The PDK used here is IHP SG13G2 with a modified .lib file: the timing, capacitance and power values were changed, while the .lef, .gds and wire RC files are unchanged. All results below are for the modified .lib, and differ from what the original PDK gives.

**config.mk**
```make
export PLATFORM = ihp-sg13g2
export DESIGN_NAME = hazard_scoreboard_flat
export DESIGN_NICKNAME = d
export VERILOG_FILES = /design/src/rtl/hazard_scoreboard_pkg.sv /design/src/rtl/hazard_scoreboard_if.sv /design/src/rtl/hazard_scoreboard_sb_match.sv /design/src/rtl/hazard_scoreboard.sv /design/src/flat_wrapper.sv
export SDC_FILE = /design/constraint.sdc
export NUM_CORES = 1
export LEC_CHECK = 0
export ABC_AREA = 1
export BUFFER_PORTS_ARGS = -buffer_cell sg13g2_buf_2
export CAP_MARGIN = 25
export CELL_PAD_IN_SITES_DETAIL_PLACEMENT = 1
export CELL_PAD_IN_SITES_GLOBAL_PLACEMENT = 2
export CORE_MARGIN = 22
export CORE_UTILIZATION = 31
export CTS_CLUSTER_DIAMETER = 120
export DETAILED_ROUTE_END_ITERATION = 8
export LIB_FILES = /design/modified/sg13g2_stdcell_typ_1p20V_25C.lib
export PLACE_DENSITY = 0.77
export SYNTH_ARGS = -nofsm -noshare
export SYNTH_HDL_FRONTEND = slang
export SYNTH_SLANG_ARGS = --single-unit
```
**constraint.sdc**
```tcl
create_clock -name clk -period 2.41 [get_ports clk]
set_input_delay 0.3615 -clock clk [delete_from_list [all_inputs] [get_ports clk]]
set_output_delay 0.3615 -clock clk [all_outputs]
set_load 0.02 [all_outputs]
```
**src/rtl/hazard_scoreboard_pkg.sv**
```systemverilog
// Shared types and constants for the ID-stage hazard scoreboard.
// Entry 0 is EX, entry 1 is MEM, and the last entry is WB.
package hazard_scoreboard_pkg;

  localparam int REG_AW      = 5;
  localparam int FWD_REGFILE = 0;
  localparam int STG_EX      = 0;
  localparam int STG_MEM     = 1;

  typedef struct packed {
    logic              wr;
    logic [REG_AW-1:0] rd;
    logic              load;
  } sb_entry_t;

  localparam sb_entry_t SB_BUBBLE = '0;

  // WB sits at the end of the tracked window, whatever its depth.
  function automatic int stg_wb(input int depth);
    return depth - 1;
  endfunction

endpackage

```
**src/rtl/hazard_scoreboard_if.sv**
```systemverilog
// ID-stage request (instruction fields) and the hazard unit's response.
// The master is the ID stage. The slave is the scoreboard.
interface hazard_scoreboard_if #(
  parameter int AW    = 5,
  parameter int SW    = 2,
  parameter int CNT_W = 16
);
  logic          id_valid;
  logic          id_kill;
  logic [AW-1:0] id_rs;
  logic [AW-1:0] id_rt;
  logic          id_uses_rs;
  logic          id_uses_rt;
  logic          id_wr_en;
  logic [AW-1:0] id_rd;
  logic          id_is_load;
  logic          id_is_branch;

  logic             stall;
  logic             pc_write;
  logic             if_id_write;
  logic             bubble;
  logic [SW-1:0]    fwd_a;
  logic [SW-1:0]    fwd_b;
  logic [CNT_W-1:0] stall_count;

  modport master (
    output id_valid, id_kill, id_rs, id_rt, id_uses_rs, id_uses_rt,
           id_wr_en, id_rd, id_is_load, id_is_branch,
    input  stall, pc_write, if_id_write, bubble, fwd_a, fwd_b, stall_count
  );

  modport slave (
    input  id_valid, id_kill, id_rs, id_rt, id_uses_rs, id_uses_rt,
           id_wr_en, id_rd, id_is_load, id_is_branch,
    output stall, pc_write, if_id_write, bubble, fwd_a, fwd_b, stall_count
  );
endinterface

```
**src/rtl/hazard_scoreboard_sb_match.sv**
```systemverilog
// Per-source scoreboard lookup: hit vector, load-use flag and forward select.
// Purely combinational. It exerts no backpressure of its own.
module sb_match
  import hazard_scoreboard_pkg::*;
#(
  parameter int AW       = 5,
  parameter int DEPTH    = 3,
  parameter int LOAD_LAT = 2,
  parameter int SW       = $clog2(DEPTH)
) (
  input  sb_entry_t        ent [DEPTH],
  input  logic [AW-1:0]    src,
  input  logic             used,
  output logic [DEPTH-2:0] hit,
  output logic             load_use,
  output logic [SW-1:0]    fwd_sel
);

  // WB is excluded: the register file writes through, so it can never hazard.
  always_comb begin
    hit      = '0;
    load_use = 1'b0;
    fwd_sel  = SW'(FWD_REGFILE);
    for (int j = 0; j < DEPTH - 1; j++) begin
      hit[j] = used && (src != '0) && ent[j].wr && (ent[j].rd == src);
      if (hit[j] && ent[j].load && (j + 1 < LOAD_LAT))
        load_use = 1'b1;
    end
    // Descending scan, so the youngest eligible producer is written last.
    for (int k = DEPTH - 1; k >= 1; k--) begin
      if (hit[k-1] && (!ent[k-1].load || k >= LOAD_LAT))
        fwd_sel = SW'(k);
    end
  end

endmodule

```
**src/rtl/hazard_scoreboard.sv**
```systemverilog
// Decides ID stall/bubble from a shift-register scoreboard and registers the EX forwarding selects.
// stall/bubble are combinational in the same cycle. fwd/stall_count take 1 cycle. The back end never stalls.
module hazard_scoreboard
  import hazard_scoreboard_pkg::*;
#(
  parameter int AW       = 5,
  parameter int DEPTH    = 3,
  parameter int LOAD_LAT = 2,
  parameter int SW       = $clog2(DEPTH),
  parameter int CNT_W    = 16
) (
  input logic               clk,
  input logic               rst,
  hazard_scoreboard_if.slave sb
);

  sb_entry_t        ent_q [DEPTH];
  sb_entry_t        ent_in;
  logic [DEPTH-2:0] hit_a, hit_b;
  logic             lu_a, lu_b;
  logic [SW-1:0]    sel_a, sel_b;
  logic [SW-1:0]    fwd_a_q, fwd_b_q;
  logic [CNT_W-1:0] cnt_q;
  logic             hazard, stall;

  sb_match #(.AW(AW), .DEPTH(DEPTH), .LOAD_LAT(LOAD_LAT), .SW(SW)) u_match_a (
    .ent(ent_q), .src(sb.id_rs), .used(sb.id_uses_rs),
    .hit(hit_a), .load_use(lu_a), .fwd_sel(sel_a)
  );

  sb_match #(.AW(AW), .DEPTH(DEPTH), .LOAD_LAT(LOAD_LAT), .SW(SW)) u_match_b (
    .ent(ent_q), .src(sb.id_rt), .used(sb.id_uses_rt),
    .hit(hit_b), .load_use(lu_b), .fwd_sel(sel_b)
  );

  // Branches compare in ID, so any in-flight producer short of WB must drain first.
  assign hazard = lu_a | lu_b | (sb.id_is_branch & ((|hit_a) | (|hit_b)));
  assign stall  = sb.id_valid & ~sb.id_kill & hazard;

  assign sb.stall       = stall;
  assign sb.pc_write    = ~stall;
  assign sb.if_id_write = ~stall;
  assign sb.bubble      = stall | sb.id_kill;
  assign sb.fwd_a       = fwd_a_q;
  assign sb.fwd_b       = fwd_b_q;
  assign sb.stall_count = cnt_q;

  always_comb begin
    ent_in      = SB_BUBBLE;
    ent_in.wr   = sb.id_valid & sb.id_wr_en & ~sb.id_kill & ~stall & (sb.id_rd != '0);
    ent_in.rd   = sb.id_rd;
    ent_in.load = sb.id_is_load;
  end

  always_ff @(posedge clk) begin
    if (rst) begin
      for (int k = 0; k < DEPTH; k++)
        ent_q[k] <= SB_BUBBLE;
      fwd_a_q <= '0;
      fwd_b_q <= '0;
      cnt_q   <= '0;
    end else begin
      ent_q[STG_EX] <= ent_in;
      for (int k = STG_MEM; k < DEPTH; k++)
        ent_q[k] <= ent_q[k-1];
      if (stall | sb.id_kill) begin
        fwd_a_q <= SW'(FWD_REGFILE);
        fwd_b_q <= SW'(FWD_REGFILE);
      end else begin
        fwd_a_q <= sel_a;
        fwd_b_q <= sel_b;
      end
      if (stall && (cnt_q != '1))
        cnt_q <= cnt_q + CNT_W'(1);
    end
  end

endmodule
```
**src/flat_wrapper.sv**
```systemverilog
// flat-port wrapper written by rule: the top's interface ports become plain ports
module hazard_scoreboard_flat import hazard_scoreboard_pkg::*;
#(
  parameter int AW       = 5,
  parameter int DEPTH    = 3,
  parameter int LOAD_LAT = 2,
  parameter int SW       = $clog2(DEPTH),
  parameter int CNT_W    = 16
)
  (clk, rst, sb_id_valid, sb_id_kill, sb_id_rs, sb_id_rt, sb_id_uses_rs, sb_id_uses_rt, sb_id_wr_en, sb_id_rd, sb_id_is_load, sb_id_is_branch, sb_stall, sb_pc_write, sb_if_id_write, sb_bubble, sb_fwd_a, sb_fwd_b, sb_stall_count);
  hazard_scoreboard_if #(.AW(AW), .SW(SW), .CNT_W(CNT_W)) sb_i ();
  input logic clk;
  input logic rst;
  input wire logic [$bits(sb_i.id_valid)-1:0] sb_id_valid;
  input wire logic [$bits(sb_i.id_kill)-1:0] sb_id_kill;
  input wire logic [$bits(sb_i.id_rs)-1:0] sb_id_rs;
  input wire logic [$bits(sb_i.id_rt)-1:0] sb_id_rt;
  input wire logic [$bits(sb_i.id_uses_rs)-1:0] sb_id_uses_rs;
  input wire logic [$bits(sb_i.id_uses_rt)-1:0] sb_id_uses_rt;
  input wire logic [$bits(sb_i.id_wr_en)-1:0] sb_id_wr_en;
  input wire logic [$bits(sb_i.id_rd)-1:0] sb_id_rd;
  input wire logic [$bits(sb_i.id_is_load)-1:0] sb_id_is_load;
  input wire logic [$bits(sb_i.id_is_branch)-1:0] sb_id_is_branch;
  output wire logic [$bits(sb_i.stall)-1:0] sb_stall;
  output wire logic [$bits(sb_i.pc_write)-1:0] sb_pc_write;
  output wire logic [$bits(sb_i.if_id_write)-1:0] sb_if_id_write;
  output wire logic [$bits(sb_i.bubble)-1:0] sb_bubble;
  output wire logic [$bits(sb_i.fwd_a)-1:0] sb_fwd_a;
  output wire logic [$bits(sb_i.fwd_b)-1:0] sb_fwd_b;
  output wire logic [$bits(sb_i.stall_count)-1:0] sb_stall_count;
  assign sb_i.id_valid = sb_id_valid;
  assign sb_i.id_kill = sb_id_kill;
  assign sb_i.id_rs = sb_id_rs;
  assign sb_i.id_rt = sb_id_rt;
  assign sb_i.id_uses_rs = sb_id_uses_rs;
  assign sb_i.id_uses_rt = sb_id_uses_rt;
  assign sb_i.id_wr_en = sb_id_wr_en;
  assign sb_i.id_rd = sb_id_rd;
  assign sb_i.id_is_load = sb_id_is_load;
  assign sb_i.id_is_branch = sb_id_is_branch;
  assign sb_stall = sb_i.stall;
  assign sb_pc_write = sb_i.pc_write;
  assign sb_if_id_write = sb_i.if_id_write;
  assign sb_bubble = sb_i.bubble;
  assign sb_fwd_a = sb_i.fwd_a;
  assign sb_fwd_b = sb_i.fwd_b;
  assign sb_stall_count = sb_i.stall_count;
  hazard_scoreboard #(.AW(AW), .DEPTH(DEPTH), .LOAD_LAT(LOAD_LAT), .SW(SW), .CNT_W(CNT_W)) u_core (.clk(clk), .rst(rst), .sb(sb_i));
endmodule
```
**ihp-sg13g2_excerpts/config.mk**
```make
# Some lines of ihp-sg13g2/config.mk
# The design's config.mk overrides what is set with ?=.
export DONT_USE_CELLS += \
sg13g2_lgcp_1 \
sg13g2_sighold \
sg13g2_slgcp_1 \
sg13g2_dfrbp_2
export IO_PLACER_V ?= Metal2
export IO_PLACER_H ?= Metal3
export CORE_MARGIN ?= 17.5
export PLACE_DENSITY ?= 0.65
export MIN_ROUTING_LAYER    ?= Metal2
export MAX_ROUTING_LAYER    ?= Metal5
```
**ihp-sg13g2_excerpts/tech.lef**
```lef
# Some lines of ihp-sg13g2/lef/sg13g2_tech.lef
LAYER Metal2
  TYPE ROUTING ;
  DIRECTION VERTICAL ;
  PITCH 0.48 ;
  WIDTH 0.20 ;
END Metal2
LAYER Metal3
  TYPE ROUTING ;
  DIRECTION HORIZONTAL ;
  PITCH 0.42 ;
  WIDTH 0.20 ;
END Metal3
LAYER Metal4
  TYPE ROUTING ;
  DIRECTION VERTICAL ;
  PITCH 0.48 ;
  WIDTH 0.20 ;
END Metal4
LAYER Metal5
  TYPE ROUTING ;
  DIRECTION HORIZONTAL ;
  PITCH 0.42 ;
  WIDTH 0.20 ;
END Metal5
# Some lines of ihp-sg13g2/lef/sg13g2_stdcell.lef
SITE CoreSite
  CLASS CORE ;
  SIZE 0.48 BY 3.78 ;
END CoreSite
```
**ihp-sg13g2_excerpts/setRC.tcl**
```tcl
# Some lines of ihp-sg13g2/setRC.tcl
# kohm/um and pF/um, for estimates until the routed wires are extracted.
set_layer_rc -layer Metal2 -resistance 2.53519E-03 -capacitance 1.69121E-04
set_layer_rc -layer Metal3 -resistance 1.54329E-03 -capacitance 1.82832E-04
set_layer_rc -layer Metal4 -resistance 6.31424E-04 -capacitance 1.66454E-04
set_layer_rc -layer Metal5 -resistance 6.84051E-04 -capacitance 8.57431E-05
set_wire_rc -signal -resistance 2.07259E-03 -capacitance 1.73072E-04
set_wire_rc -clock -resistance 2.48603E-03 -capacitance 1.44812E-04
```
**ihp-sg13g2_excerpts/modified/cells.lib**
```liberty
/* Modified .lib (not the original IHP SG13G2 values) */
/* Excerpt of the modified library that the flow read. It holds, for a selection of cell families,
   the type with the most total area after synthesis of run 1. It also covers part of the worst
   setup path after layout of run 1. Delay tables are given for some arcs of that path, cut to the
   rows and columns near its slews and loads. Of an arc's conditions, only those that set its delay
   on the path are kept. Further tables are examples, with their first few index points only.
   Everything else is left out. */
/* /design/modified/sg13g2_stdcell_typ_1p20V_25C.lib (modified) */
library (sg13g2_stdcell_typ_1p20V_25C) {
  delay_model : table_lookup;
  capacitive_load_unit (1,pf);
  leakage_power_unit : "1pW";
  time_unit : "1ns";
  voltage_unit : "1V";
  nom_voltage : 1.2;
  power_lut_template (POWER_7x7ds1) {
    variable_1 : input_transition_time;
    variable_2 : total_output_net_capacitance;
  }
  lu_table_template (TIMING_DELAY_7x7ds1) {
    variable_1 : input_net_transition;
    variable_2 : total_output_net_capacitance;
  }
  power_lut_template (passive_POWER_7x1ds1) {
    variable_1 : input_transition_time;
  }
  cell (sg13g2_a21oi_1) {
    area : 9.072;
    cell_leakage_power : 122.49;
    pin (Y) {
      direction : "output";
      function : "!((A1*A2)+B1)";
      timing () {
        related_pin : "A2";
        timing_sense : negative_unate;
        timing_type : combinational;
        cell_rise (TIMING_DELAY_7x7ds1) {
          index_1 ("0.0186, 0.0966");
          index_2 ("0.001, 0.0234");
          values ( \
            "0.0747259, 0.253573", \
            "0.113049, 0.298706" \
          );
        }
      }
    }
    pin (A1) {
      direction : "input";
      capacitance : 0.00217002;
    }
    pin (A2) {
      direction : "input";
      capacitance : 0.00219563;
    }
    pin (B1) {
      direction : "input";
      capacitance : 0.00207237;
    }
  }
  cell (sg13g2_and3_1) {
    area : 12.7008;
    cell_leakage_power : 214.127;
    pin (X) {
      direction : "output";
      function : "(A*B*C)";
      timing () {
        related_pin : "A";
        timing_sense : positive_unate;
        timing_type : combinational;
        cell_rise (TIMING_DELAY_7x7ds1) {
          index_1 ("0.0186, 0.0966, 0.174");
          index_2 ("0.001, 0.0234");
          values ( \
            "0.125861, 0.231711", \
            "0.17038, 0.276945", \
            "0.202789, 0.311503" \
          );
        }
      }
    }
    pin (A) {
      direction : "input";
      capacitance : 0.00207929;
    }
    pin (B) {
      direction : "input";
      capacitance : 0.00206182;
    }
    pin (C) {
      direction : "input";
      capacitance : 0.00206843;
    }
  }
  cell (sg13g2_buf_1) {
    area : 7.2576;
    cell_leakage_power : 109.214;
    pin (X) {
      direction : "output";
      function : "A";
    }
    pin (A) {
      direction : "input";
      capacitance : 0.00149384;
    }
  }
  cell (sg13g2_buf_8) {
    area : 23.5872;
    pin (X) {
      direction : "output";
      function : "A";
      timing () {
        related_pin : "A";
        timing_sense : positive_unate;
        timing_type : combinational;
        cell_fall (TIMING_DELAY_7x7ds1) {
          index_1 ("0.0186, 0.0966");
          index_2 ("0.001, 0.1872");
          values ( \
            "0.0907788, 0.185161", \
            "0.144285, 0.240409" \
          );
        }
      }
    }
    pin (A) {
      direction : "input";
      capacitance : 0.00565341;
    }
  }
  cell (sg13g2_dfrbpq_1) {
    area : 48.9888;
    cell_leakage_power : 699.407;
    pin (Q) {
      direction : "output";
      function : "IQ";
    }
    pin (CLK) {
      direction : "input";
      capacitance : 0.00185569;
      internal_power () {
        rise_power (passive_POWER_7x1ds1) {
          index_1 ("0.0186, 0.0966, 0.174");
          values ( \
            "0.0109363, 0.0105539, 0.01058" \
          );
        }
      }
    }
    pin (D) {
      direction : "input";
      capacitance : 0.000951145;
    }
    pin (RESET_B) {
      direction : "input";
      capacitance : 0.00340806;
    }
    ff (IQ,IQN) {
      clear : "RESET_B'";
      clocked_on : "CLK";
      next_state : "D";
    }
  }
  cell (sg13g2_dfrbpq_2) {
    area : 50.8032;
    pin (Q) {
      direction : "output";
      function : "IQ";
      timing () {
        related_pin : "CLK";
        timing_sense : non_unate;
        timing_type : rising_edge;
        cell_fall (TIMING_DELAY_7x7ds1) {
          index_1 ("0.0186, 0.0966, 0.174");
          index_2 ("0.001, 0.0468");
          values ( \
            "0.273545, 0.375837", \
            "0.335172, 0.437345", \
            "0.376688, 0.478854" \
          );
        }
      }
    }
    pin (CLK) {
      direction : "input";
      capacitance : 0.00186197;
    }
    pin (D) {
      direction : "input";
      capacitance : 0.000953598;
    }
    pin (RESET_B) {
      direction : "input";
      capacitance : 0.00343758;
    }
    ff (IQ,IQN) {
      clear : "RESET_B'";
      clocked_on : "CLK";
      next_state : "D";
    }
  }
  cell (sg13g2_inv_1) {
    area : 5.4432;
    cell_leakage_power : 84.4243;
    pin (Y) {
      direction : "output";
      function : "!(A)";
    }
    pin (A) {
      direction : "input";
      capacitance : 0.00229396;
    }
  }
  cell (sg13g2_inv_4) {
    area : 10.8864;
    pin (Y) {
      direction : "output";
      function : "!(A)";
      timing () {
        related_pin : "A";
        timing_sense : negative_unate;
        timing_type : combinational;
        cell_fall (TIMING_DELAY_7x7ds1) {
          index_1 ("0.174, 0.3294, 0.6408");
          index_2 ("0.001, 0.0936");
          values ( \
            "0.0642936, 0.244119", \
            "0.0802662, 0.325953", \
            "0.101899, 0.446554" \
          );
        }
      }
    }
    pin (A) {
      direction : "input";
      capacitance : 0.00897688;
    }
  }
  cell (sg13g2_nand2_1) {
    area : 7.2576;
    cell_leakage_power : 124.306;
    pin (Y) {
      direction : "output";
      function : "!(A*B)";
    }
    pin (A) {
      direction : "input";
      capacitance : 0.00210673;
    }
    pin (B) {
      direction : "input";
      capacitance : 0.00217403;
    }
  }
  cell (sg13g2_nand4_1) {
    area : 10.8864;
    pin (Y) {
      direction : "output";
      function : "!(A*B*C*D)";
      timing () {
        related_pin : "A";
        timing_sense : negative_unate;
        timing_type : combinational;
        cell_fall (TIMING_DELAY_7x7ds1) {
          index_1 ("0.0966, 0.174");
          index_2 ("0.001, 0.0234");
          values ( \
            "0.145747, 0.471627", \
            "0.17798, 0.529804" \
          );
        }
      }
    }
    pin (A) {
      direction : "input";
      capacitance : 0.00209585;
    }
    pin (B) {
      direction : "input";
      capacitance : 0.00219755;
    }
    pin (C) {
      direction : "input";
      capacitance : 0.00221122;
    }
    pin (D) {
      direction : "input";
      capacitance : 0.00218952;
    }
  }
  cell (sg13g2_nor2_1) {
    area : 7.2576;
    cell_leakage_power : 89.5574;
    pin (Y) {
      direction : "output";
      function : "!(A+B)";
      internal_power () {
        related_pin : "B";
        rise_power (POWER_7x7ds1) {
          index_1 ("0.0186, 0.0966");
          index_2 ("0.001, 0.0234");
          values ( \
            "0.0027482, 0.00326222", \
            "0.00264557, 0.00295059" \
          );
        }
      }
    }
    pin (A) {
      direction : "input";
      capacitance : 0.00285824;
    }
    pin (B) {
      direction : "input";
      capacitance : 0.00274392;
    }
  }
  cell (sg13g2_nor2_2) {
    area : 10.8864;
    pin (Y) {
      direction : "output";
      function : "!(A+B)";
      timing () {
        related_pin : "A";
        timing_sense : negative_unate;
        timing_type : combinational;
        cell_fall (TIMING_DELAY_7x7ds1) {
          index_1 ("0.0966, 0.174, 0.3294");
          index_2 ("0.001, 0.0234, 0.039");
          values ( \
            "0.0738237, 0.138869, 0.171672", \
            "0.0952642, 0.18088, 0.222095", \
            "0.124038, 0.242412, 0.297071" \
          );
        }
      }
    }
    pin (A) {
      direction : "input";
      capacitance : 0.00545512;
    }
    pin (B) {
      direction : "input";
      capacitance : 0.00526806;
    }
  }
  cell (sg13g2_o21ai_1) {
    area : 9.072;
    cell_leakage_power : 227.952;
    pin (Y) {
      direction : "output";
      function : "!((A1+A2)*B1)";
      timing () {
        related_pin : "A1";
        timing_sense : negative_unate;
        timing_type : combinational;
        cell_rise (TIMING_DELAY_7x7ds1) {
          index_1 ("0.0186, 0.0966");
          index_2 ("0.001, 0.0234, 0.039");
          values ( \
            "0.0761993, 0.254935, 0.377322", \
            "0.108697, 0.291876, 0.414586" \
          );
        }
      }
    }
    pin (A1) {
      direction : "input";
      capacitance : 0.00320297;
    }
    pin (A2) {
      direction : "input";
      capacitance : 0.00317357;
    }
    pin (B1) {
      direction : "input";
      capacitance : 0.00304915;
    }
  }
  cell (sg13g2_tiehi) {
    area : 7.2576;
    cell_leakage_power : 60.9694;
    pin (L_HI) {
      direction : "output";
      function : "1";
    }
  }
  cell (sg13g2_xor2_1) {
    area : 14.5152;
    cell_leakage_power : 227.325;
    pin (X) {
      direction : "output";
      function : "(A^B)";
      timing () {
        related_pin : "B";
        timing_sense : positive_unate;
        timing_type : combinational;
        when : "!A";
        cell_fall (TIMING_DELAY_7x7ds1) {
          index_1 ("0.0186, 0.0966");
          index_2 ("0.001, 0.0234");
          values ( \
            "0.112541, 0.197208", \
            "0.155927, 0.242602" \
          );
        }
      }
      internal_power () {
        related_pin : "B";
        rise_power (POWER_7x7ds1) {
          index_1 ("0.0186, 0.0966, 0.174");
          index_2 ("0.001, 0.0234, 0.039");
          values ( \
            "0.00697626, 0.00656519, 0.00635268", \
            "0.00629211, 0.0062376, 0.0061003", \
            "0.0061393, 0.00616009, 0.00605932" \
          );
        }
      }
    }
    pin (A) {
      direction : "input";
      capacitance : 0.00540055;
    }
    pin (B) {
      direction : "input";
      capacitance : 0.00482747;
    }
  }
}
```
The following results are with the modified .lib, not the original.
### Cells and area after synthesis of run 1, for the excerpt's cell types

Instances and area:

| library cell | number | total area (um2) |
|---|---|---|
| dfrbpq_1 | 33 | 1616.6 |
| nor2_1 | 33 | 239.5 |
| xor2_1 | 14 | 203.2 |
| o21ai_1 | 20 | 181.4 |
| inv_1 | 26 | 141.5 |
| a21oi_1 | 14 | 127.0 |
| nand2_1 | 9 | 65.3 |
| nand4_1 | 4 | 43.5 |
| buf_1 | 4 | 29.0 |
| and3_1 | 2 | 25.4 |
| nor2_2 | 1 | 10.9 |
| tiehi | 1 | 7.3 |
| other types (11) | 55 | 567.9 |
| all cells | 216 | 3258.7 |

### Cell delays on the worst setup path of the routed design of run 1

Loads are pin plus wire capacitance. Wire resistance can move a delay away from a plain table lookup.

| launch | value |
|---|---|
| path type | register -> output |
| launch clock arrival | 0.3232 ns |

Arc by arc:

| library cell | timing arc | edges | input wire delay (ns) | input transition (ns) | fanout | output load (pF) | arc delay (ns) | output arrival (ns) |
|---|---|---|---|---|---|---|---|---|
| dfrbpq_2 | CLK to Q | rise to fall | 0.0000 | 0.0527 | 2 | 0.0145 | 0.3305 | 0.6537 |
| xor2_1 | B to X | fall to fall | 0.0002 | 0.0578 | 1 | 0.0088 | 0.1640 | 0.8179 |
| nor3_2 | A to Y | fall to rise | 0.0001 | 0.1044 | 1 | 0.0032 | 0.1605 | 0.9785 |
| nand4_1 | A to Y | rise to fall | 0.0000 | 0.1011 | 1 | 0.0035 | 0.1846 | 1.1632 |
| buf_2 | A to X | fall to fall | 0.0000 | 0.1536 | 2 | 0.0093 | 0.1822 | 1.3454 |
| a21oi_1 | A2 to Y | fall to rise | 0.0002 | 0.0459 | 1 | 0.0060 | 0.1282 | 1.4737 |
| nor2_2 | A to Y | rise to fall | 0.0000 | 0.1123 | 2 | 0.0112 | 0.1097 | 1.5835 |
| nor3_2 | A to Y | fall to rise | 0.0002 | 0.0678 | 3 | 0.0173 | 0.2402 | 1.8239 |
| inv_4 | A to Y | rise to fall | 0.0003 | 0.2285 | 4 | 0.0246 | 0.1215 | 1.9457 |
| buf_8 | A to X | fall to fall | 0.0001 | 0.0888 | 2 | 0.0142 | 0.1457 | 2.0915 |
| buf_8 | A to X | fall to fall | 0.0003 | 0.0335 | 1 | 0.0236 | 0.1123 | 2.2041 |

| end of the path | value |
|---|---|
| arrival | 2.2046 ns |
| data required time | 2.0485 ns |
| setup slack | -0.1561 ns |

The following results are with the modified .lib, not the original.
==> results of run 1 <==
==> kinds of logic after synthesis <==
family | Yosys count | synth area share (%)
flops | 33 | 49.6
xor+xnor | 20 | 8.91
compound gates | 34 | 9.47
other cells | 1 | 0.223
buf+inv | 34 | 6.40
simple gates | 94 | 25.4
==> metrics by stage <==
stage | hold slack [ps] | cells | setup TNS (ps)
floorplan | 442 | 248 | -1300
global placement | 488 | 333 | -1550
detailed placement | 496 | 333 | -2540
CTS | 260 | 358 | -1400
global route | 244 | 368 | -5690
finish | 276 | 368 | -1180
==> how the worst max path moves through the flow <==
stage | to | cells after the start | from
2_1_floorplan | u_core.sb.stall_count[9]$_SDFFE_PP0P_ | 12 | u_core.sb.stall_count[0]$_SDFFE_PP0P_
3_3_place_gp | u_core.sb.stall_count[9]$_SDFFE_PP0P_ | 12 | sb_id_rs[4]
3_5_place_dp | u_core.sb.stall_count[9]$_SDFFE_PP0P_ | 14 | sb_id_rt[3]
4_1_cts | sb_pc_write | 9 | u_core.ent_q[8]$_SDFF_PP0_
5_1_grt | u_core.sb.stall_count[7]$_SDFFE_PP0P_ | 12 | u_core.sb.stall_count[1]$_SDFFE_PP0P_
6_report | sb_pc_write | 10 | u_core.ent_q[8]$_SDFF_PP0_
==> sequential cells by signal, indices dropped and copies added, names as in the netlist <==
signal,flops
u_core.ent_q,13
u_core.sb.fwd_a,2
u_core.sb.fwd_b,2
u_core.sb.stall_count,16
==> layout by cell type (no fill, tap or decap), drive strengths merged <==
cell type / netlist / layout
buf: 6 / 126
nor4: 2 / 2
xnor2: 6 / 6
nand2: 10 / 10
nand3: 4 / 4
nor2b: 18 / 18
o21ai: 20 / 20
nand4: 4 / 4
inv: 28 / 28
and3: 2 / 2
dfrbpq: 33 / 33
a21oi: 14 / 14
nor2: 34 / 34
nand2b: 5 / 5
tiehi: 1 / 33
xor2: 14 / 14
nor3: 15 / 15
==> cell usage after synthesis <==
master / number
nand2b_1: 5
nand2_1: 9
nor2_2: 1
nor2b_1: 18
xnor2_1: 6
nand3_1: 4
nand4_1: 4
tiehi: 1
o21ai_1: 20
inv_2: 2
nand2_2: 1
nor3_1: 11
nor2_1: 33
buf_2: 1
nor4_1: 2
xor2_1: 14
and3_1: 2
buf_4: 1
buf_1: 4
a21oi_1: 14
inv_1: 26
nor3_2: 4
dfrbpq_1: 33
==> worst max-delay path, cell delays in order (launching register included) <==
cell,delay [ps]
dfrbpq_2,330
xor2_1,160
nor3_2,160
nand4_1,180
buf_2,180
a21oi_1,130
nor2_2,110
nor3_2,240
inv_4,120
buf_8,150
buf_8,110
==> where the power goes <==
| part | switching (mW) | total [mW] | internal [mW] |
|---|---|---|---|
| logic | 0.0321 | 0.0674 | 0.0353 |
| clock network | 0.113 | 0.315 | 0.202 |
| registers | 0.00516 | 0.746 | 0.741 |
==> routing by layer <==
metal / up-vias / global-route usage, % / share of wire [%]
Metal1: 986 / - / -
Metal2: 730 / 13.5 / 58
Metal3: 7 / 7.85 / 42
Metal4: 4 / 0 / 0.35
Metal5: - / 0 / 0.026
==> timing repair <==
action                                  CTS  global route
pin swaps                                 8            11
gates resized for setup                  28            12
endpoints found under the setup margin   20            24
setup buffers                             9            10
==> layout make-up <==
cell class	instances	area [sq um]
inverters	28	165
repair buffers	110	1050
flip-flops and latches	33	1640
tie cells	33	240
multi-input cells	148	1490
clock buffers	16	194
fillers	732	5280
==> out/metrics.cfg, run 1 <==
[outcome]
status=finished, violations left
failed_checks=setup timing

[power]
ir_worst_vdd_mv=1.60
p_total_mw=1.13
leakage_nw=343
powerDensity_mw_per_mm2=237

[grt]
globalRouteTotalUtil_pct=5.16
grt_start_max_net_pins=9
grt_overflow=0
grt_pass1_wl_mm=12.1
antenna_found_initial=0
first_global_vias=1944

[synth]
yosysWarnings=1
yosys.area.top_type=dfrbpq_1
netlist.area_leader.share_pct=49.6
yosysSeqAreaShare_pct=49.6
ys_top_cells_by_area=dfrbpq_1 (50%), nor2_1 (7.3%), xor2_1 (6.2%)
synth.distinct_cells=23
ys_ff_latch=33
synthCells=216
syn_area_sq_mm=0.00326
avgSynthCellArea_sq_um=15.1

[timing]
grt_setup_unrepaired=yes
finClkSkew_ps=7.68
slew_headroom_pct=87.8
drv_slew=0
period_minus_slack_ps=2570
setup_viol=18
min_period_over_period_pct=106
fmax_mhz=390
hold_viol=0
worst_slack_ps=-156
drv_fanout=0
worst_slew_pin_slew_ps=305

[floorplanning]
core.rowCount=26
ios=48
start_util_pct=32.4
fp.dieH_um=147
dieArea_sq_mm=0.0215
die_x_um=147
core-area_sq_mm=0.0100
tap_cells=0

[finish]
diodes=0
final_cell_area_sq_mm=0.00477
drive_gt1_share_pct=29.9
fin_nets=387
area_growth_syn_to_layout_pct=46.3
post-route-util_pct=47.5

[critical_path]
reg2regPathDepth=13
timing.rr.end=u_core.sb.stall_count[12]$_SDFFE_PP0P_
required_ps=2050
worstPathArrival_ps=2200
start_kind=register
rrSetupSlack_ps=-80
rr_startpoint=u_core.ent_q[8]$_SDFF_PP0_
crit_path_end_kind=output port
cp_max_fo=4
crit_type=register to output port

[worst_hold_path]
min_path_cells=2
hold_start=sb_id_is_load
whs_endpoint=u_core.ent_q[14]$_SDFF_PP0_
hold_class=input port to register

[placement]
port_buffers=47
place_hpwl_mm=6.24
gp_congestion=0.494
post-place-ws_ps=-232
place_area_sq_mm=0.00421

[flow_run]
cap_violations=0

[clock_tree]
clock-root-buffer=buf_4
htreeDepth=3
cts.path.max_buffers=2
cts_buffers=9
cts_hold_buffers=0
clkLatencyLatePin_ps=330
clkTransAtPathRegs_ps=60
cts_tree=built
clock_sinks=33

[drt]
dr.first_iter.drc_count=86
first_pass_iters=4
drcViolationCount=0
drt-metal2-wl_mm=4.48
dr_wl_metal4_um=27
metal3_wirelength_mm=3.22
vias=1727
drtAntennaViolNets=0
viasPerCell=4.69
wl_per_cell_um=21.0
wl_mm=7.74

Note: power is estimated with default switching activity, not from simulation.
==> run 2, diff against run 1 <==
--- a/config.mk
+++ b/config.mk
@@ -12,10 +12,12 @@
 export CELL_PAD_IN_SITES_GLOBAL_PLACEMENT = 2
 export CORE_MARGIN = 22
 export CORE_UTILIZATION = 31
+export CTS_BUF_LIST = sg13g2_buf_16
 export CTS_CLUSTER_DIAMETER = 120
 export DETAILED_ROUTE_END_ITERATION = 8
 export LIB_FILES = /design/modified/sg13g2_stdcell_typ_1p20V_25C.lib
 export PLACE_DENSITY = 0.77
+export REMOVE_ABC_BUFFERS = 1
 export SYNTH_ARGS = -nofsm -noshare
 export SYNTH_HDL_FRONTEND = slang
 export SYNTH_SLANG_ARGS = --single-unit
The following results are with the modified .lib, not the original.
==> out/metrics.cfg, run 2 (synthesis gave the netlist of run 1 again) <==
[floorplanning]
start_util_pct=32.4
tap_cells=0
dieArea_sq_mm=0.0215
core-area_sq_mm=0.0100
ios=48
core.rowCount=26
fp.dieH_um=147
die_x_um=147

[finish]
layout_common_cells=buf_1 (71), buf_2 (54), tiehi (33)
layout_commonest_cell=buf_1
n_fill_cell=753
largest_register_ffs=16
final_cell_count_no_fill=386
area_growth_syn_to_layout_pct=55.5
drive_gt1_share_pct=24.9
fin_nets=405
diodes=0

[placement]
post-place-ws_ps=-235
dp.cells=331
port_buffers=47
place_hpwl_mm=6.20
gp_congestion=0.518

[critical_path]
slowest_stage=dfrbpq_2
required_ps=2400
worstPathArrival_ps=2580
start_kind=register
critPathMaxStageDelay_ps=300
crit_path_end_kind=register
rr_startpoint=u_core.sb.stall_count[0]$_SDFFE_PP0P_
reg2regPathDepth=12
crit_type=register to register
rrSetupSlack_ps=-180
cp_max_fo=5
path_cells=nand2_2, nor3_2, nand3_1, nor3_2, nand3_1, nor3_2, nand3_1, buf_2, o21ai_1, buf_2, o21ai_1, nor2_1
timing.rr.end=u_core.sb.stall_count[1]$_SDFFE_PP0P_

[grt]
globalRouteTotalUtil_pct=5.50
antenna_found_initial=0
grt_start_max_net_pins=9
grt_pass1_wl_mm=13.0
first_global_vias=1991
grt_overflow=0

[clock_tree]
clkLatencyLatePin_ps=220
clock_sinks=33
clkTransAtPathRegs_ps=30
cts.path.max_buffers=2
htreeDepth=3
cts_hold_buffers=0
clock-root-buffer=buf_16
cts_buffers=9
cts_tree=built

[timing]
setup_viol=19
period_minus_slack_ps=2590
drv_fanout=0
fmax_mhz=387
grt_setup_unrepaired=yes
finClkSkew_ps=1.83
hold_viol=0
min_period_over_period_pct=107
worst_slack_ps=-177
slew_headroom_pct=87.6
tns_ps=-2400
drv_slew=0
holdWs_ps=393
worst_slew_pin_slew_ps=312

[power]
ir_worst_vdd_mv=2.76
powerDensity_mw_per_mm2=307
p_total_mw=1.56
leakage_nw=318

[worst_hold_path]
hold_start=sb_id_rd[4]
min_path_cells=2
whs_endpoint=u_core.ent_q[19]$_SDFF_PP0_
hold_class=input port to register

[outcome]
status=finished, violations left
failed_checks=setup timing

[drt]
wl_mm=8.39
dr.first_iter.drc_count=93
drtAntennaViolNets=0
vias=1881
viasPerCell=4.87
top_layer=Metal4
drt-metal2-wl_mm=4.83
wl_per_cell_um=21.7
dr_wl_metal4_um=184
metal3_wirelength_mm=3.38
first_pass_iters=4
drcViolationCount=0

[flow_run]
cap_violations=0

-- run 2: report_power, final --
part,internal [mW],switching [mW]
logic,0.0338,0.0334
registers,0.743,0.00488
clock network,0.582,0.158
total,1.36,0.196
-- run 2: worst max-delay path: cells and delay by family (launching register included) --
family	cells	cell delay, ps
flip-flops	1	300
AO/OA/AOI/OAI	2	200
buffers and inverters	2	370
AND/OR/NAND/NOR	8	1490
-- run 2: through the flow --
| step | area (sq um) | utilization (%) |
|---|---|---|
| 6_report | 5070 | 50.4 |
| 5_1_grt | 5070 | 50.4 |
| 4_1_cts | 4990 | 49.7 |
| 3_5_place_dp | 4180 | 41.6 |
| 3_3_place_gp | 4180 | 41.6 |
| 2_1_floorplan | 3440 | - |
-- run 2: worst max path at each step --
stage	start	end	slack, ps	cells after the start
3_5_place_dp	u_core.sb.stall_count[1]$_SDFFE_PP0P_	u_core.sb.stall_count[7]$_SDFFE_PP0P_	-230	13
2_1_floorplan	u_core.sb.stall_count[0]$_SDFFE_PP0P_	u_core.sb.stall_count[13]$_SDFFE_PP0P_	-420	10
5_1_grt	u_core.sb.stall_count[0]$_SDFFE_PP0P_	u_core.sb.stall_count[10]$_SDFFE_PP0P_	-430	12
4_1_cts	u_core.sb.stall_count[1]$_SDFFE_PP0P_	u_core.sb.stall_count[1]$_SDFFE_PP0P_	-160	12
3_3_place_gp	sb_id_rt[1]	u_core.sb.stall_count[6]$_SDFFE_PP0P_	-150	11
6_report	u_core.sb.stall_count[0]$_SDFFE_PP0P_	u_core.sb.stall_count[1]$_SDFFE_PP0P_	-180	12
-- run 2: per-layer routing --
layer	vias up	GRT usage (%)
Metal5	-	0
Metal4	0	0
Metal2	825	15.0
Metal1	1022	-
Metal3	34	7.86
-- run 2: final cells by class --
cell class,instances,area [sq um],area share (%)
inverters,28,169,3.33
tie cells,33,240,4.73
clock inverters,7,38.1,0.752
repair buffers,128,1080,21.2
clock buffers,9,408,8.06
multi-input cells,148,1510,29.8
flip-flops and latches,33,1620,32.1
-- run 2: what timing repair did --
item	4_1_cts	5_1_grt
endpoints found under the setup margin	24	24
pin swaps	11	20
setup buffers	35	7
resized for setup	18	13
endpoints found under the hold margin	0	0
cloned	0	0
==> run 3, diff against run 2 <==
--- a/config.mk
+++ b/config.mk
@@ -10,6 +10,7 @@
 export CAP_MARGIN = 25
 export CELL_PAD_IN_SITES_DETAIL_PLACEMENT = 1
 export CELL_PAD_IN_SITES_GLOBAL_PLACEMENT = 2
+export CORE_ASPECT_RATIO = 0.5
 export CORE_MARGIN = 22
 export CORE_UTILIZATION = 31
 export CTS_BUF_LIST = sg13g2_buf_16
The following results are with the modified .lib, not the original.
==> out/metrics.cfg, run 3 (synthesis gave the netlist of run 1 again) <==
[outcome]
failed_checks=setup timing
status=finished, violations left

[floorplanning]
ios=48
dieArea_sq_mm=0.0220
fp.dieH_um=117
die_x_um=189
core.rowCount=19
start_util_pct=31.4
core-area_sq_mm=0.0104
tap_cells=0

[worst_hold_path]
hold_start=sb_id_is_load
hold_class=input port to register
min_path_cells=2
whs_endpoint=u_core.ent_q[14]$_SDFF_PP0_

[timing]
slew_headroom_pct=88.0
grt_setup_unrepaired=yes
period_minus_slack_ps=2540
worst_slack_ps=-132
setup_viol=16
min_period_over_period_pct=105
holdWs_ps=380
worst_slew_pin_slew_ps=302
finClkSkew_ps=3.41
hold_viol=0
fmax_mhz=393
drv_fanout=0
drv_slew=0

[drt]
first_pass_iters=4
vias=1787
drtAntennaViolNets=0
wl_per_cell_um=22.0
dr.first_iter.drc_count=81
viasPerCell=4.86
wl_mm=8.11
drcViolationCount=0

[finish]
drive_gt1_share_pct=28.3
layout_common_cells=buf_2 (51), buf_1 (50), tiehi (33)
area_growth_syn_to_layout_pct=56.8
final_cell_count_no_fill=368
fin_nets=387
diodes=0
largest_register_ffs=16
layout_commonest_cell=buf_2

[critical_path]
timing.rr.end=u_core.sb.stall_count[1]$_SDFFE_PP0P_
start_kind=register
cp_max_fo=4
worstPathArrival_ps=2530
rr_startpoint=u_core.sb.stall_count[1]$_SDFFE_PP0P_
rrSetupSlack_ps=-130
required_ps=2400
crit_path_end_kind=register
reg2regPathDepth=12
crit_type=register to register

[power]
powerDensity_mw_per_mm2=306
leakage_nw=349
ir_worst_vdd_mv=3.62

[grt]
grt_overflow=0
grt_start_max_net_pins=9
first_global_vias=1978
grt_pass1_wl_mm=12.6
globalRouteTotalUtil_pct=5.02
antenna_found_initial=0

[clock_tree]
clkTransAtPathRegs_ps=30
htreeDepth=3
cts.path.max_buffers=2
clock_sinks=33
clock-root-buffer=buf_16
clkLatencyLatePin_ps=220
cts_buffers=9
cts_hold_buffers=0
cts_tree=built

[placement]
port_buffers=47
dp.cells=330
gp_congestion=0.515
place_hpwl_mm=6.13

[flow_run]
cap_violations=0

## run 3: cell count changes in the layout (fill, tap and decap cells not counted), sizes merged
cell	change
buf	-18
## run 3: timing repair
item	4_1_cts	5_1_grt
pin swaps	13	24
resized for setup	31	18
gates cloned	0	0
setup endpoints to repair	20	24
setup buffers	15	9
## run 3: critical path, cell delays in order, from the launching register on
cell and delay (ps):
dfrbpq_1 300, nand2_2 130, nor3_2 140, nand3_1 250, nor3_2 180, nand3_1 260
nor3_2 170, nand3_1 160, buf_2 180, o21ai_1 130, buf_2 190, o21ai_1 90
nor2_1 120
## run 3: through the flow
| stage | total power, mW | util, % | setup WS [ps] | instance area (sq um) | setup TNS (ps) |
|---|---|---|---|---|---|
| 6_report | 1.56 | 49.2 | -132 | 5110 | -1220 |
| 5_1_grt | 1.60 | 49.2 | -385 | 5110 | -5490 |
| 4_1_cts | 1.57 | 47.5 | -121 | 4930 | -1170 |
| 3_5_place_dp | 0.816 | 40.2 | -238 | 4170 | -2880 |
| 3_3_place_gp | 0.814 | 40.2 | -90.4 | 4170 | -684 |
| 2_1_floorplan | 0.785 | - | -416 | 3440 | -7250 |
## run 3: final cells by class
cell class | count | area, sq um
clock buffers | 9 | 408
clock inverters | 7 | 38.1
fillers | 750 | 5270
inverters | 28 | 171
multi-input cells | 148 | 1520
flip-flops and latches | 33 | 1630
tie cells | 33 | 240
repair buffers | 110 | 1100
## run 3: per-layer routing
layer   global-route usage (%)  wire [um]  vias to the layer above
Metal3                    7.11       3030                       14
Metal2                    13.8       4990                      785
Metal5                       0          0                        -
Metal4                       0         97                        0
Metal1                       -          -                      988
## run 3: worst max-delay path by stage
stage / from / slack [ps] / depth (start not counted) / endpoint
after global routing: u_core.sb.stall_count[1]$_SDFFE_PP0P_ / -390 / 13 / u_core.sb.stall_count[13]$_SDFFE_PP0P_
after CTS: u_core.sb.stall_count[1]$_SDFFE_PP0P_ / -120 / 12 / u_core.sb.stall_count[1]$_SDFFE_PP0P_
after detailed placement: u_core.sb.stall_count[1]$_SDFFE_PP0P_ / -240 / 11 / u_core.sb.stall_count[1]$_SDFFE_PP0P_
final: u_core.sb.stall_count[1]$_SDFFE_PP0P_ / -130 / 12 / u_core.sb.stall_count[1]$_SDFFE_PP0P_
after global placement: sb_id_rs[2] / -90 / 11 / u_core.sb.stall_count[6]$_SDFFE_PP0P_
after floorplan: u_core.sb.stall_count[0]$_SDFFE_PP0P_ / -420 / 10 / u_core.sb.stall_count[13]$_SDFFE_PP0P_
## run 3: where the power goes
group	switching [mW]	total, mW	internal (mW)
Combinational	0.0337	0.0683	0.0346
Sequential	0.00494	0.749	0.744
Clock	0.161	0.744	0.582
